===== src/rtl/sap_pkg.sv =====
// Shared SAP-1 definitions: control-word bit positions, opcodes and the idle word.
// The controller imports this package as well, so both sides agree on encodings.
package sap_pkg;

  localparam int CP   = 11;
  localparam int EP   = 10;
  localparam int LM_N = 9;
  localparam int CE_N = 8;
  localparam int LI_N = 7;
  localparam int EI_N = 6;
  localparam int LA_N = 5;
  localparam int EA   = 4;
  localparam int SU   = 3;
  localparam int EU   = 2;
  localparam int LB_N = 1;
  localparam int LO_N = 0;

  localparam logic [3:0] LDA = 4'h0;
  localparam logic [3:0] ADD = 4'h1;
  localparam logic [3:0] SUB = 4'h2;
  localparam logic [3:0] OUT = 4'hE;
  localparam logic [3:0] HLT = 4'hF;

  localparam logic [11:0] NOP_WORD = 12'h3E3;

  typedef enum logic [2:0] {
    SRC_NONE,
    SRC_PC,
    SRC_RAM,
    SRC_IR,
    SRC_A,
    SRC_ALU
  } bus_src_e;

endpackage


===== src/rtl/sap_ram16x8.sv =====
// 16x8 program/data memory: asynchronous read addressed by MAR, synchronous
// write from the programming port. Contents survive reset.
module sap_ram16x8 #(
  parameter int DATA_WIDTH = 8,
  parameter int ADDR_WIDTH = 4
) (
  input  logic                  clock,
  input  logic                  we,
  input  logic [ADDR_WIDTH-1:0] waddr,
  input  logic [DATA_WIDTH-1:0] wdata,
  input  logic [ADDR_WIDTH-1:0] raddr,
  output logic [DATA_WIDTH-1:0] rdata
);

  logic [DATA_WIDTH-1:0] mem [2**ADDR_WIDTH];

  always_ff @(posedge clock) begin
    if (we) begin
      mem[waddr] <= wdata;
    end
  end

  assign rdata = mem[raddr];

endmodule


===== src/rtl/sap_datapath.sv =====
// SAP-1 datapath: W-bus mux, PC/MAR/IR/A/B/OUT registers and the adder/subtractor,
// executing one control word per clock and reporting the opcode back.
module sap_datapath
  import sap_pkg::*;
#(
  parameter int DATA_WIDTH = 8,
  parameter int ADDR_WIDTH = 4
) (
  input  logic                  clock,
  input  logic                  reset_n,
  input  logic [11:0]           control_word,
  input  logic                  prog_en,
  input  logic                  prog_we,
  input  logic [ADDR_WIDTH-1:0] prog_addr,
  input  logic [DATA_WIDTH-1:0] prog_data,
  output logic [3:0]            instruction,
  output logic [DATA_WIDTH-1:0] out_value,
  output logic [DATA_WIDTH-1:0] w_bus,
  output logic                  halted,
  output logic                  bus_error
);

  localparam int PAD = DATA_WIDTH - ADDR_WIDTH;

  logic cp, ep, lm, ce, li, ei, la, ea, su, eu, lb, lo;
  assign cp = control_word[CP];
  assign ep = control_word[EP];
  assign lm = ~control_word[LM_N];
  assign ce = ~control_word[CE_N];
  assign li = ~control_word[LI_N];
  assign ei = ~control_word[EI_N];
  assign la = ~control_word[LA_N];
  assign ea = control_word[EA];
  assign su = control_word[SU];
  assign eu = control_word[EU];
  assign lb = ~control_word[LB_N];
  assign lo = ~control_word[LO_N];

  logic [ADDR_WIDTH-1:0] pc_q, pc_d, mar_q, mar_d;
  logic [DATA_WIDTH-1:0] ir_q, ir_d, a_q, a_d, b_q, b_d, out_q, out_d;
  logic                  bus_err_q, bus_err_d;
  logic [DATA_WIDTH-1:0] ram_rdata, alu_res, bus;
  logic [2:0]            n_drv;
  logic                  run_en;
  bus_src_e              bus_src;

  sap_ram16x8 #(
    .DATA_WIDTH(DATA_WIDTH),
    .ADDR_WIDTH(ADDR_WIDTH)
  ) u_ram (
    .clock(clock),
    .we   (prog_en & prog_we),
    .waddr(prog_addr),
    .wdata(prog_data),
    .raddr(mar_q),
    .rdata(ram_rdata)
  );

  assign alu_res = su ? (a_q - b_q) : (a_q + b_q);

  // Contention resolves by fixed priority; the conflict itself is latched in bus_error.
  always_comb begin
    bus_src = SRC_NONE;
    if (ep)      bus_src = SRC_PC;
    else if (ce) bus_src = SRC_RAM;
    else if (ei) bus_src = SRC_IR;
    else if (ea) bus_src = SRC_A;
    else if (eu) bus_src = SRC_ALU;
  end

  always_comb begin
    case (bus_src)
      SRC_PC:  bus = {{PAD{1'b0}}, pc_q};
      SRC_RAM: bus = ram_rdata;
      SRC_IR:  bus = {{PAD{1'b0}}, ir_q[ADDR_WIDTH-1:0]};
      SRC_A:   bus = a_q;
      SRC_ALU: bus = alu_res;
      default: bus = '0;
    endcase
  end

  assign n_drv = {2'b00, ep} + {2'b00, ce} + {2'b00, ei} + {2'b00, ea} + {2'b00, eu};

  assign instruction = ir_q[DATA_WIDTH-1 -: 4];
  assign halted      = (instruction == HLT);
  assign run_en      = ~prog_en & ~halted;

  always_comb begin
    pc_d      = pc_q;
    mar_d     = mar_q;
    ir_d      = ir_q;
    a_d       = a_q;
    b_d       = b_q;
    out_d     = out_q;
    bus_err_d = bus_err_q | (~prog_en & (n_drv > 3'd1));
    if (run_en) begin
      if (cp) pc_d  = pc_q + 1'b1;
      if (lm) mar_d = bus[ADDR_WIDTH-1:0];
      if (li) ir_d  = bus;
      if (la) a_d   = bus;
      if (lb) b_d   = bus;
      if (lo) out_d = bus;
    end
  end

  always_ff @(posedge clock or negedge reset_n) begin
    if (!reset_n) begin
      pc_q      <= '0;
      mar_q     <= '0;
      ir_q      <= '0;
      a_q       <= '0;
      b_q       <= '0;
      out_q     <= '0;
      bus_err_q <= 1'b0;
    end else begin
      pc_q      <= pc_d;
      mar_q     <= mar_d;
      ir_q      <= ir_d;
      a_q       <= a_d;
      b_q       <= b_d;
      out_q     <= out_d;
      bus_err_q <= bus_err_d;
    end
  end

  assign out_value = out_q;
  assign w_bus     = bus;
  assign bus_error = bus_err_q;

endmodule


===== config.mk =====
export PLATFORM = ihp-sg13g2
export DESIGN_NAME = sap_datapath
export DESIGN_NICKNAME = d
export VERILOG_FILES = /design/src/rtl/sap_pkg.sv /design/src/rtl/sap_ram16x8.sv /design/src/rtl/sap_datapath.sv
export SDC_FILE = /design/constraint.sdc
export NUM_CORES = 1
export LEC_CHECK = 0
export BUFFER_PORTS_ARGS = -buffer_cell sg13g2_buf_2
export CAP_MARGIN = 20
export CORE_MARGIN = 17
export CORE_UTILIZATION = 35
export CTS_CLUSTER_DIAMETER = 100
export DETAILED_ROUTE_END_ITERATION = 7
export PLACE_DENSITY = 0.48
export SETUP_SLACK_MARGIN = 0.05
export SYNTH_ARGS = -nofsm -noshare
export SYNTH_HDL_FRONTEND = slang
export SYNTH_SLANG_ARGS = --single-unit

===== constraint.sdc =====
create_clock -name clock -period 2.3 [get_ports clock]
set_clock_uncertainty 0.15 [all_clocks]
set_input_delay 0.23 -clock clock [delete_from_list [all_inputs] [get_ports clock]]
set_output_delay 0.23 -clock clock [all_outputs]
set_load 0.02 [all_outputs]

==> results of run 1 <==
## cells in the final DEF (no fill, tap or decap), types with 6 or more instances in the layout
cell                  count
sg13g2_nand4_1           12
sg13g2_dfrbpq_1         165
sg13g2_nor3_1             9
sg13g2_nor4_1             6
sg13g2_tiehi            128
sg13g2_buf_2             56
sg13g2_inv_1             28
sg13g2_buf_8             44
sg13g2_mux4_1            40
sg13g2_mux2_1           138
sg13g2_nand3_1            8
sg13g2_xor2_1             6
sg13g2_a221oi_1          15
sg13g2_o21ai_1           15
sg13g2_buf_16            19
sg13g2_nand2_1           25
sg13g2_dlygate4sd3_1     14
sg13g2_xnor2_1           12
sg13g2_buf_1             93
sg13g2_a21oi_1           31
sg13g2_nor2_1            64
## critical path: cells and delay by family, from the launching register on
family | cells | cell delay [ps]
AOI/OAI and AO/OA | 4 | 470
xor gates and xnor gates | 1 | 160
buffers and inverters | 3 | 310
DFF | 1 | 210
and+or+nand+nor | 4 | 460
## cell usage after synthesis, types with 2 or more instances
cell type,number,area share (%)
sg13g2_dfrbpq_1,169,54
sg13g2_mux2_1,138,16
sg13g2_nor2_1,66,3.1
sg13g2_buf_1,62,2.9
sg13g2_mux4_1,40,9.9
sg13g2_a21oi_1,34,2.0
sg13g2_nand2_1,27,1.3
sg13g2_inv_1,20,0.70
sg13g2_a221oi_1,15,1.4
sg13g2_o21ai_1,15,0.88
sg13g2_nand4_1,12,0.84
sg13g2_xnor2_1,12,1.1
sg13g2_nor3_1,9,0.53
sg13g2_nand3_1,8,0.47
sg13g2_buf_2,7,0.41
sg13g2_nor4_1,7,0.49
sg13g2_buf_8,6,0.91
sg13g2_xor2_1,6,0.56
sg13g2_and2_1,5,0.29
sg13g2_nand2b_1,5,0.29
sg13g2_a22oi_1,4,0.28
sg13g2_nor2b_1,4,0.23
sg13g2_or2_1,3,0.18
sg13g2_and4_1,2,0.19
sg13g2_nand2_2,2,0.14
sg13g2_nor4_2,2,0.28
sg13g2_or3_1,2,0.16
## routing by layer
layer / track usage, % / routed length (µm)
Metal2: 16.4 / 16200
Metal3: 10.9 / 13100
Metal5: 0 / 0
Metal4: 0.271 / 727
## power by group
group / internal [mW] / total, mW / switching [mW]
Sequential: 4.85 / 5.16 / 0.310
Clock: 2.07 / 3.05 / 0.973
Combinational: 1.41 / 2.51 / 1.10
## worst max-delay path by stage
stage / startpoint / endpoint / slack, ps / cells after the start
after floorplan: b_q[1] / w_bus[6] / 340 / 10
after global placement: control_word[3] / w_bus[6] / 190 / 12
after detailed placement: b_q[1] / w_bus[6] / 180 / 10
after CTS: b_q[1] / w_bus[7] / -70 / 10
after global routing: b_q[1] / w_bus[6] / -240 / 12
final: b_q[1] / w_bus[6] / -60 / 12
## kinds of logic after synthesis
logic type | synth area share [%]
simple gates | 9.03
compound gates | 4.75
flops | 53.5
mux | 26.0
buf+inv | 4.94
xor+xnor | 1.69
other cells | 0.0469
## what timing repair did
item / 4_1_cts / 5_1_grt
setup buffers: 24 / 21
gates resized for setup: 25 / 19
endpoints found under the hold margin: 32 / 1
pin swaps: 15 / 20
setup endpoints to repair: 8 / 12
hold buffers: 13 / 1
## flip-flops by register name, summed over array words and instances (netlist names)
name	cells
b_q	8
out_value	8
ir_q	8
bus_error	1
pc_q	4
mar_q	4
a_q	8
u_ram.mem	128
## layout make-up
cell class	count	area, µm²	area share [%]
Tie cell	128	929	4.84
Sequential cell	169	8290	43.2
Multi-Input combinational cell	426	6470	33.7
Clock buffer	49	1500	7.84
Timing Repair Buffer	179	1840	9.57
Inverter	20	111	0.577
Clock inverter	9	49.0	0.255
==> flow_metrics.tcl, run 1 <==
set metrics [dict create \
    htree_num_levels 5 \
    r2r-end "b_q[5]" \
    postRouteAntennaNets 0 \
    layoutNonFillerInstCount 980 \
    rsz_0062_raised_after_global_routing "yes" \
    cts_root_buffer "sg13g2_buf_8" \
    cts.sinks 169 \
    syn_to_layout_area_delta_pct 24.0 \
    final.fill_count 2566 \
    reg2reg_depth 16 \
    clockBufferDepth 3 \
    cpMaxStageDelayCell "sg13g2_dfrbpq_2" \
    post-route-drc-count 0 \
    full_die_area_um2 59700 \
    hold_viol_final 0 \
    clkTransAtPathRegs_ps 30 \
    gp_routability_congestion 0.447 \
    wire_per_inst_um 30.7 \
    cellPowerDensity_nw_per_um2 559 \
    crit-reg2reg-launch "b_q[1]" \
    initial_core_util_pct 35.5 \
    worst-setup-path-type "flip-flop to primary output" \
    required_ps 1920 \
    grt_antenna_before_repair 0 \
    critical_path_peak_fanout 6 \
    ys_seq_elements 169 \
    timing.max_slew.rel_slack_pct 82.7 \
    routed-via-count 5971 \
    worstPathCellList "buf_8, or3_1, a221oi_1, buf_2, nand2_2, nand4_1, a221oi_1, nand2b_2, xor2_1, a21oi_2, o21ai_1, buf_2" \
    dp.cells 872 \
    worst_slew_pin_slew_ps 433 \
    worstSkewPairLatency_ps 370 \
    syn_avg_cell_area_um2 22.4 \
    cts_inserted_buffers 49 \
    slew_viol_final 0 \
    placed_cell_area_um2 16800 \
    finalWorstSetupSlack_ps -63.6 \
    total_power_mw 10.7 \
    synthesis.instances 691 \
    timing.fmax_mhz 423 \
    drv_fanout 1 \
    status "finished with violations" \
    setup_viol 4 \
    num-nets-final 1001 \
    failed_checks "fanout limit, setup timing" \
    worst_hold_path.endpoint "mar_q[1]" \
    timing.reg2reg.setup_slack_ps 190 \
    final_core_utilization_pct 44.0 \
    worst_setup_path_start_kind "flip-flop" \
    timing.hold.worst_path_depth 4 \
    first_pass_drt_iterations 4 \
    peakVddDrop_mv 5.85 \
    final.period_utilization_pct 103 \
    tritoncts_clock_tree "built" \
    dominantRegCellSynth "sg13g2_dfrbpq_1" \
    antenna_cells_inserted 0 \
    largest_net_degree_at_the_start_of_global_routing 17 \
    hpwl_um 22900 \
    cellLeakagePower_nw 1650 \
    cap_violations 0 \
    design.core.area_um2 43600 \
    via_count_of_the_first_global_routing_pass 6452 \
    synth_cell_type_count 36 \
    synthesis.area_um2 15500 \
    worst_hold_path_type "input pin to flip-flop" \
    drive_gt1_share_pct 14.7 \
    grt_pass1_wl_um 45600 \
    crit_path_end_kind "primary output" \
    synth.yosys.seq_area_share_pct 53.5 \
    die_h_um 244 \
    grt_overflow 0 \
    portBuffers 49 \
    pre_cts_slack_ps 183 \
    crit_arrival_ps 1980 \
    whs_ps 31.6 \
    placement_rows 55 \
    floorplan.tapcells 0 \
    vias_per_cell 6.09 \
    routed_wl_um 30000 \
    yosys_warnings 1 \
    die_width_um 244 \
    io_pins 50 \
    grt.total_usage_pct 6.74 \
    drt_iter0_markers 235 \
    final_design_area_no_fill_um2 19200 \
    timing.hold.worst.start "control_word[9]" \
    period_minus_slack_ps 2360 \
    critPathMaxStageDelay_ps 210 \
    setup-tns-final_ps -219 \
]
Note: power is estimated with default switching activity, not from simulation.
==> inputs of run 2 (changes only) <==
--- a/config.mk
+++ b/config.mk
@@ -8,10 +8,11 @@
 export BUFFER_PORTS_ARGS = -buffer_cell sg13g2_buf_2
 export CAP_MARGIN = 20
 export CORE_MARGIN = 17
-export CORE_UTILIZATION = 35
+export CORE_UTILIZATION = 54
 export CTS_CLUSTER_DIAMETER = 100
+export CTS_CLUSTER_SIZE = 5
 export DETAILED_ROUTE_END_ITERATION = 7
-export PLACE_DENSITY = 0.48
+export PLACE_DENSITY = 0.7
 export SETUP_SLACK_MARGIN = 0.05
 export SYNTH_ARGS = -nofsm -noshare
 export SYNTH_HDL_FRONTEND = slang
==> run 2 against run 1 <==
Effect of this change:
- the flow still finishes with violations (fanout limit, setup timing)
- via count rose by 2.9%
- worst setup slack got worse by 62 ps
- register-to-register slack worse by 30 ps
- wire length fell by 3.6%
- sequential share of layout area grew 0.19 points
- critical path depth rose by 1
- final area shrank 0.41%
- critical path type unchanged
- largest cell class unchanged
==> flow_metrics.tcl, run 2 (synthesized netlist as in run 1, its figures left out) <==
set metrics [dict create \
    cap_violations 0 \
    clockBufferDepth 3 \
    drt_iter0_markers 335 \
    crit_path_end_kind "primary output" \
    share_clk_of_total_power_pct 28.3 \
    p_seq_share_pct 48.1 \
    vias_per_cell 6.23 \
    critical_path_buf_inv_count 4 \
    drv_fanout 1 \
    worst_setup_path_start_kind "flip-flop" \
    cts_root_buffer "sg13g2_buf_8" \
    peakVddDrop_mv 5.15 \
    grt.total_usage_pct 9.44 \
    die_h_um 203 \
    total_switching_power_mw 2.39 \
    floorplan.tapcells 0 \
    grt_antenna_before_repair 0 \
    worstPathCellList "nor4_2, a21oi_2, xor2_1, buf_2, a21oi_2, a221oi_1, nand2b_2, buf_8, xnor2_1, buf_1, a21oi_2, o21ai_1, buf_2" \
    cpMaxStageDelayCell "sg13g2_dfrbpq_2" \
    cpLargestDelayFamily "compound AO/OA/AOI/OAI gates" \
    worstSkewPairLatency_ps 370 \
    postRouteAntennaNets 0 \
    first_pass_drt_iterations 4 \
    placement_rows 44 \
    power.switching_fraction_pct 22.2 \
    final_core_utilization_pct 68.0 \
    antenna_cells_inserted 0 \
    clkTransAtPathRegs_ps 30 \
    required_ps 1920 \
    routed-via-count 6145 \
    worst_hold_path_type "input pin to flip-flop" \
    die_width_um 203 \
    failed_checks "fanout limit, setup timing" \
    rsz_0062_raised_after_global_routing "yes" \
    syn_to_layout_area_delta_pct 23.5 \
    routed_wl_um 28900 \
    layoutNonFillerInstCount 987 \
    grt_overflow 0 \
    portBuffers 49 \
    worst_slew_pin_slew_ps 378 \
    period_minus_slack_ps 2430 \
    grt_pass1_wl_um 45000 \
    max_reg_flops 128 \
    tritoncts_clock_tree "built" \
    num-nets-final 1008 \
    critPathMaxStageDelay_ps 200 \
    most_frequent_standard_cell_in_the_layout_excluding_fill_and_tap_cells "sg13g2_dfrbpq_1" \
    setup_viol 4 \
    cp_common_cell "sg13g2_a21oi_2" \
    final.period_utilization_pct 105 \
    cellPowerDensity_nw_per_um2 562 \
    cellLeakagePower_nw 709 \
    largest_net_degree_at_the_start_of_global_routing 17 \
    slew_viol_final 0 \
    hpwl_um 21100 \
    cts.sinks 169 \
    finalWorstSetupSlack_ps -125 \
    crit_arrival_ps 2050 \
    pwr-share-comb_pct 23.6 \
    gp_routability_congestion 0.466 \
    pre_cts_slack_ps 152 \
    post-route-drc-count 0 \
    status "finished with violations" \
    wire_per_inst_um 29.3 \
    timing.reg2reg.setup_slack_ps 160 \
    critical_path_peak_fanout 4 \
    io_pins 50 \
    drive_gt1_share_pct 14.6 \
    dp.cells 871 \
    layout_common_cells "164 x sg13g2_dfrbpq_1, 138 x sg13g2_mux2_1, 128 x sg13g2_tiehi, 102 x sg13g2_buf_1, 64 x sg13g2_nor2_1" \
    htree_num_levels 5 \
    via_count_of_the_first_global_routing_pass 6375 \
    worst-setup-path-type "flip-flop to primary output" \
    top_register "u_ram.mem" \
    cts_inserted_buffers 49 \
    full_die_area_um2 41300 \
    timing.max_slew.rel_slack_pct 84.9 \
    cell_internal_pwr_mw 8.35 \
    timing.fmax_mhz 412 \
    initial_core_util_pct 55.1 \
    design.core.area_um2 28100 \
    hold_viol_final 0 \
]
run 2: changes by cell type in the layout (fill, tap and decap cells not counted), sizes merged:
cell,change
buf,+9
dlygate4sd3,-2
run 2: worst min-delay path, cell delays in order:
cell            delay, ps
sg13g2_buf_2           50
sg13g2_nor2_1         110
sg13g2_nor2_1          80
sg13g2_a21oi_1         40
run 2: layout make-up:
type,instances,area (µm²)
Clock buffer,49,1500
Clock inverter,9,49.0
Fill cell,1228,9000
Inverter,20,111
Multi-Input combinational cell,426,6460
Sequential cell,169,8290
Tie cell,128,929
Timing Repair Buffer,186,1760
run 2: metrics by stage:
stage	instance area [µm²]	total power, mW	TNS [ps]	hold WS, ps
floorplan	16400	6.79	0	107
global placement	16800	7.25	0	125
detailed placement	16800	7.32	0	129
CTS	18900	10.6	-41.2	11.1
global route	19100	11.1	-1100	24.2
finish	19100	10.7	-372	30.2
run 2: final timing paths:
path | from | to | depth (start not counted)
max | b_q[0] | w_bus[6] | 13
min | control_word[9] | mar_q[2] | 4
max reg2reg | b_q[0] | ir_q[6] | 15
min reg2reg | pc_q[3] | pc_q[3] | 1
max in group asynchronous | reset_n | out_value[0] | 4
min in group asynchronous | reset_n | a_q[1] | 2
run 2: timing repair:
item | CTS | global route
endpoints found under the hold margin | 22 | 0
resized for setup | 24 | 14
hold buffers | 12 | 0
pin swaps | 27 | 20
endpoints found under the setup margin | 8 | 15
setup buffers | 34 | 18
run 2: power by group through the flow:
stage / clock [mW] / combinational, mW / sequential, mW
after detailed placement: 0 / 2.14 / 5.19
final: 3.04 / 2.54 / 5.17
after global placement: 0 / 2.10 / 5.15
after floorplan: 0 / 1.73 / 5.06
after CTS: 3.06 / 2.39 / 5.17
after global routing: 3.19 / 2.74 / 5.22
run 2: metal layers:
metal   track usage, %  vias up  part of all wire (%)  wire, µm
Metal2            24.8     2856                    54     15600
Metal4           0.333        0                   4.0      1170
Metal1               -     3112                     -         -
Metal3            13.9      177                    42     12200
Metal5               0        -                     0         0
==> inputs of run 3 (changes only) <==
--- a/config.mk
+++ b/config.mk
@@ -7,12 +7,14 @@
 export LEC_CHECK = 0
 export BUFFER_PORTS_ARGS = -buffer_cell sg13g2_buf_2
 export CAP_MARGIN = 20
+export CELL_PAD_IN_SITES_DETAIL_PLACEMENT = 0
+export CELL_PAD_IN_SITES_GLOBAL_PLACEMENT = 1
 export CORE_MARGIN = 17
-export CORE_UTILIZATION = 54
+export CORE_UTILIZATION = 51
 export CTS_CLUSTER_DIAMETER = 100
 export CTS_CLUSTER_SIZE = 5
 export DETAILED_ROUTE_END_ITERATION = 7
-export PLACE_DENSITY = 0.7
+export PLACE_DENSITY = 0.77
 export SETUP_SLACK_MARGIN = 0.05
 export SYNTH_ARGS = -nofsm -noshare
 export SYNTH_HDL_FRONTEND = slang
==> run 3 against run 2 <==
Effect of this change:
- the flow still finishes with violations (fanout limit, setup timing)
- sequential cell count stayed put
- first-iteration DRC count shrank 17%
- combinational power fell by 5%
- utilization is 3.7 points lower
- critical path depth down 1
- final area is 0.47% lower
- count of clock-buffer cells in the layout stayed put
- sequential share of layout area rose by 0.21 points
- via count down 2.1%
- global-route usage decreased by 0.51 points
- cell count is 1.6% lower
==> flow_metrics.tcl, run 3 (synthesized netlist as in run 1, its figures left out) <==
set metrics [dict create \
    cts.sinks 169 \
    cellPowerDensity_nw_per_um2 558 \
    power.switching_fraction_pct 22.0 \
    timing.max_slew.rel_slack_pct 80.9 \
    whs_ps 24.3 \
    total_switching_power_mw 2.33 \
    die_width_um 208 \
    detail_route.wirelength.metal2_um 15900 \
    full_die_area_um2 43300 \
    post-route-drc-count 0 \
    drt_iter0_markers 279 \
    grt.total_usage_pct 8.93 \
    wire_per_inst_um 29.6 \
    cap_violations 0 \
    top_register "u_ram.mem" \
    p_seq_share_pct 48.7 \
    required_ps 1920 \
    first_pass_drt_iterations 4 \
    cts_inserted_buffers 49 \
    clkTransAtPathRegs_ps 30 \
    max_reg_flops 128 \
    placement_rows 45 \
    design.core.area_um2 29600 \
    portBuffers 49 \
    status "finished with violations" \
    share_clk_of_total_power_pct 28.5 \
    initial_core_util_pct 52.3 \
    metal4_wirelength_um 953 \
    vias_per_cell 6.20 \
    hpwl_um 21800 \
    gp_routability_congestion 0.469 \
    cts_root_buffer "sg13g2_buf_8" \
    clockBufferDepth 3 \
    timing.fmax_mhz 418 \
    peakVddDrop_mv 6.29 \
    layout_common_cells "164 x sg13g2_dfrbpq_1, 138 x sg13g2_mux2_1, 128 x sg13g2_tiehi, 86 x sg13g2_buf_1, 65 x sg13g2_nor2_1" \
    grt_antenna_before_repair 0 \
    final.fill_count 1373 \
    failed_checks "fanout limit, setup timing" \
    grt_pass1_wl_um 44200 \
    grt_overflow 0 \
    num-nets-final 992 \
    setup-tns-final_ps -285 \
    die_h_um 208 \
    worst-setup-path-type "flip-flop to primary output" \
    floorplan.tapcells 0 \
    period_minus_slack_ps 2390 \
    wl_metal3_um 11900 \
    postRouteAntennaNets 0 \
    crit_path_end_kind "primary output" \
    via_count_of_the_first_global_routing_pass 6187 \
    cellLeakagePower_nw 801 \
    final.period_utilization_pct 104 \
    crit_arrival_ps 2010 \
    routed-via-count 6019 \
    largest_net_degree_at_the_start_of_global_routing 17 \
    slew_viol_final 0 \
    tritoncts_clock_tree "built" \
    most_frequent_standard_cell_in_the_layout_excluding_fill_and_tap_cells "sg13g2_dfrbpq_1" \
    final_core_utilization_pct 64.3 \
    pwr-share-comb_pct 22.8 \
    rsz_0062_raised_after_global_routing "yes" \
    drive_gt1_share_pct 14.5 \
    antenna_cells_inserted 0 \
    finalWorstSetupSlack_ps -92.4 \
    worst_hold_path_type "input pin to flip-flop" \
    drv_fanout 1 \
    critical_path_peak_fanout 6 \
    worst_slew_pin_slew_ps 480 \
    worst_setup_path_start_kind "flip-flop" \
    placed_cell_area_um2 16800 \
    setup_viol 5 \
    io_pins 50 \
    cell_internal_pwr_mw 8.28 \
    final_design_area_no_fill_um2 19000 \
    htree_num_levels 5 \
    worstSkewPairLatency_ps 380 \
    hold_viol_final 0 \
    routed_wl_um 28700 \
    syn_to_layout_area_delta_pct 22.9 \
    pre_cts_slack_ps 105 \
]
-- run 3: cell types whose count changed in the layout (fill, tap and decap cells not counted), moves of 2 or more --
cell and delta:
sg13g2_dlygate4sd3_1 +3, sg13g2_nor3_2 +2, sg13g2_buf_1 -16, sg13g2_buf_2 +2, sg13g2_buf_4 -5, sg13g2_nor3_1 -2
-- run 3: layout make-up --
cell class | count | area, µm² | share of cell area [%]
timing repair buffer | 170 | 1660 | 8.74
tie | 128 | 929 | 4.89
inverter | 20 | 114 | 0.601
multi-input combinational | 426 | 6470 | 34.0
clock buffer | 49 | 1500 | 7.91
sequential | 169 | 8290 | 43.6
clock inverter | 9 | 49.0 | 0.258
-- run 3: final timing paths --
check                                start           end  slack [ps]  depth (start not counted)
min reg2reg                        pc_q[2]       pc_q[2]         130                          1
max in group asynchronous          reset_n  out_value[4]        1100                          4
min                        control_word[9]      mar_q[2]          20                          4
min in group asynchronous          reset_n       pc_q[0]         330                          2
max                                 b_q[2]      w_bus[5]         -90                         12
max reg2reg                         b_q[2]        b_q[5]         150                         14
-- run 3: power by group through the flow --
stage | combinational, mW | sequential, mW | clock [mW]
floorplan | 1.73 | 5.06 | 0
global placement | 2.13 | 5.18 | 0
detailed placement | 2.16 | 5.20 | 0
CTS | 2.31 | 5.19 | 3.05
global route | 2.61 | 5.23 | 3.18
finish | 2.42 | 5.17 | 3.02
-- run 3: layer usage --
layer   up-vias  part of all wire [%]  GRT usage, %
Metal5        -                     0             0
Metal3      162                    41          13.3
Metal4        0                   3.3             0
Metal2     2776                    55          23.5
Metal1     3081                     -             -
-- run 3: through the flow --
step                cells  total power [mW]
floorplan             818              6.79
global placement      865              7.31
detailed placement    865              7.36
CTS                   956              10.5
global route          971              11.0
finish                971              10.6
-- run 3: critical path: stages (launching register included) --
cell and delay [ps]:
sg13g2_dfrbpq_1 230, sg13g2_nor4_2 180, sg13g2_a21oi_2 110, sg13g2_xor2_1 130
sg13g2_buf_2 120, sg13g2_buf_1 70, sg13g2_buf_1 100, sg13g2_nor3_2 50
sg13g2_o21ai_1 110, sg13g2_nand4_1 160, sg13g2_a221oi_1 170, sg13g2_a21o_2 140
sg13g2_buf_8 90
-- run 3: timing repair --
item	4_1_cts	5_1_grt
resized for setup	19	12
setup buffers	19	16
cloned	0	0
hold endpoints to repair	37	0
pin swaps	21	21
hold buffers	15	0
endpoints found under the setup margin	8	7
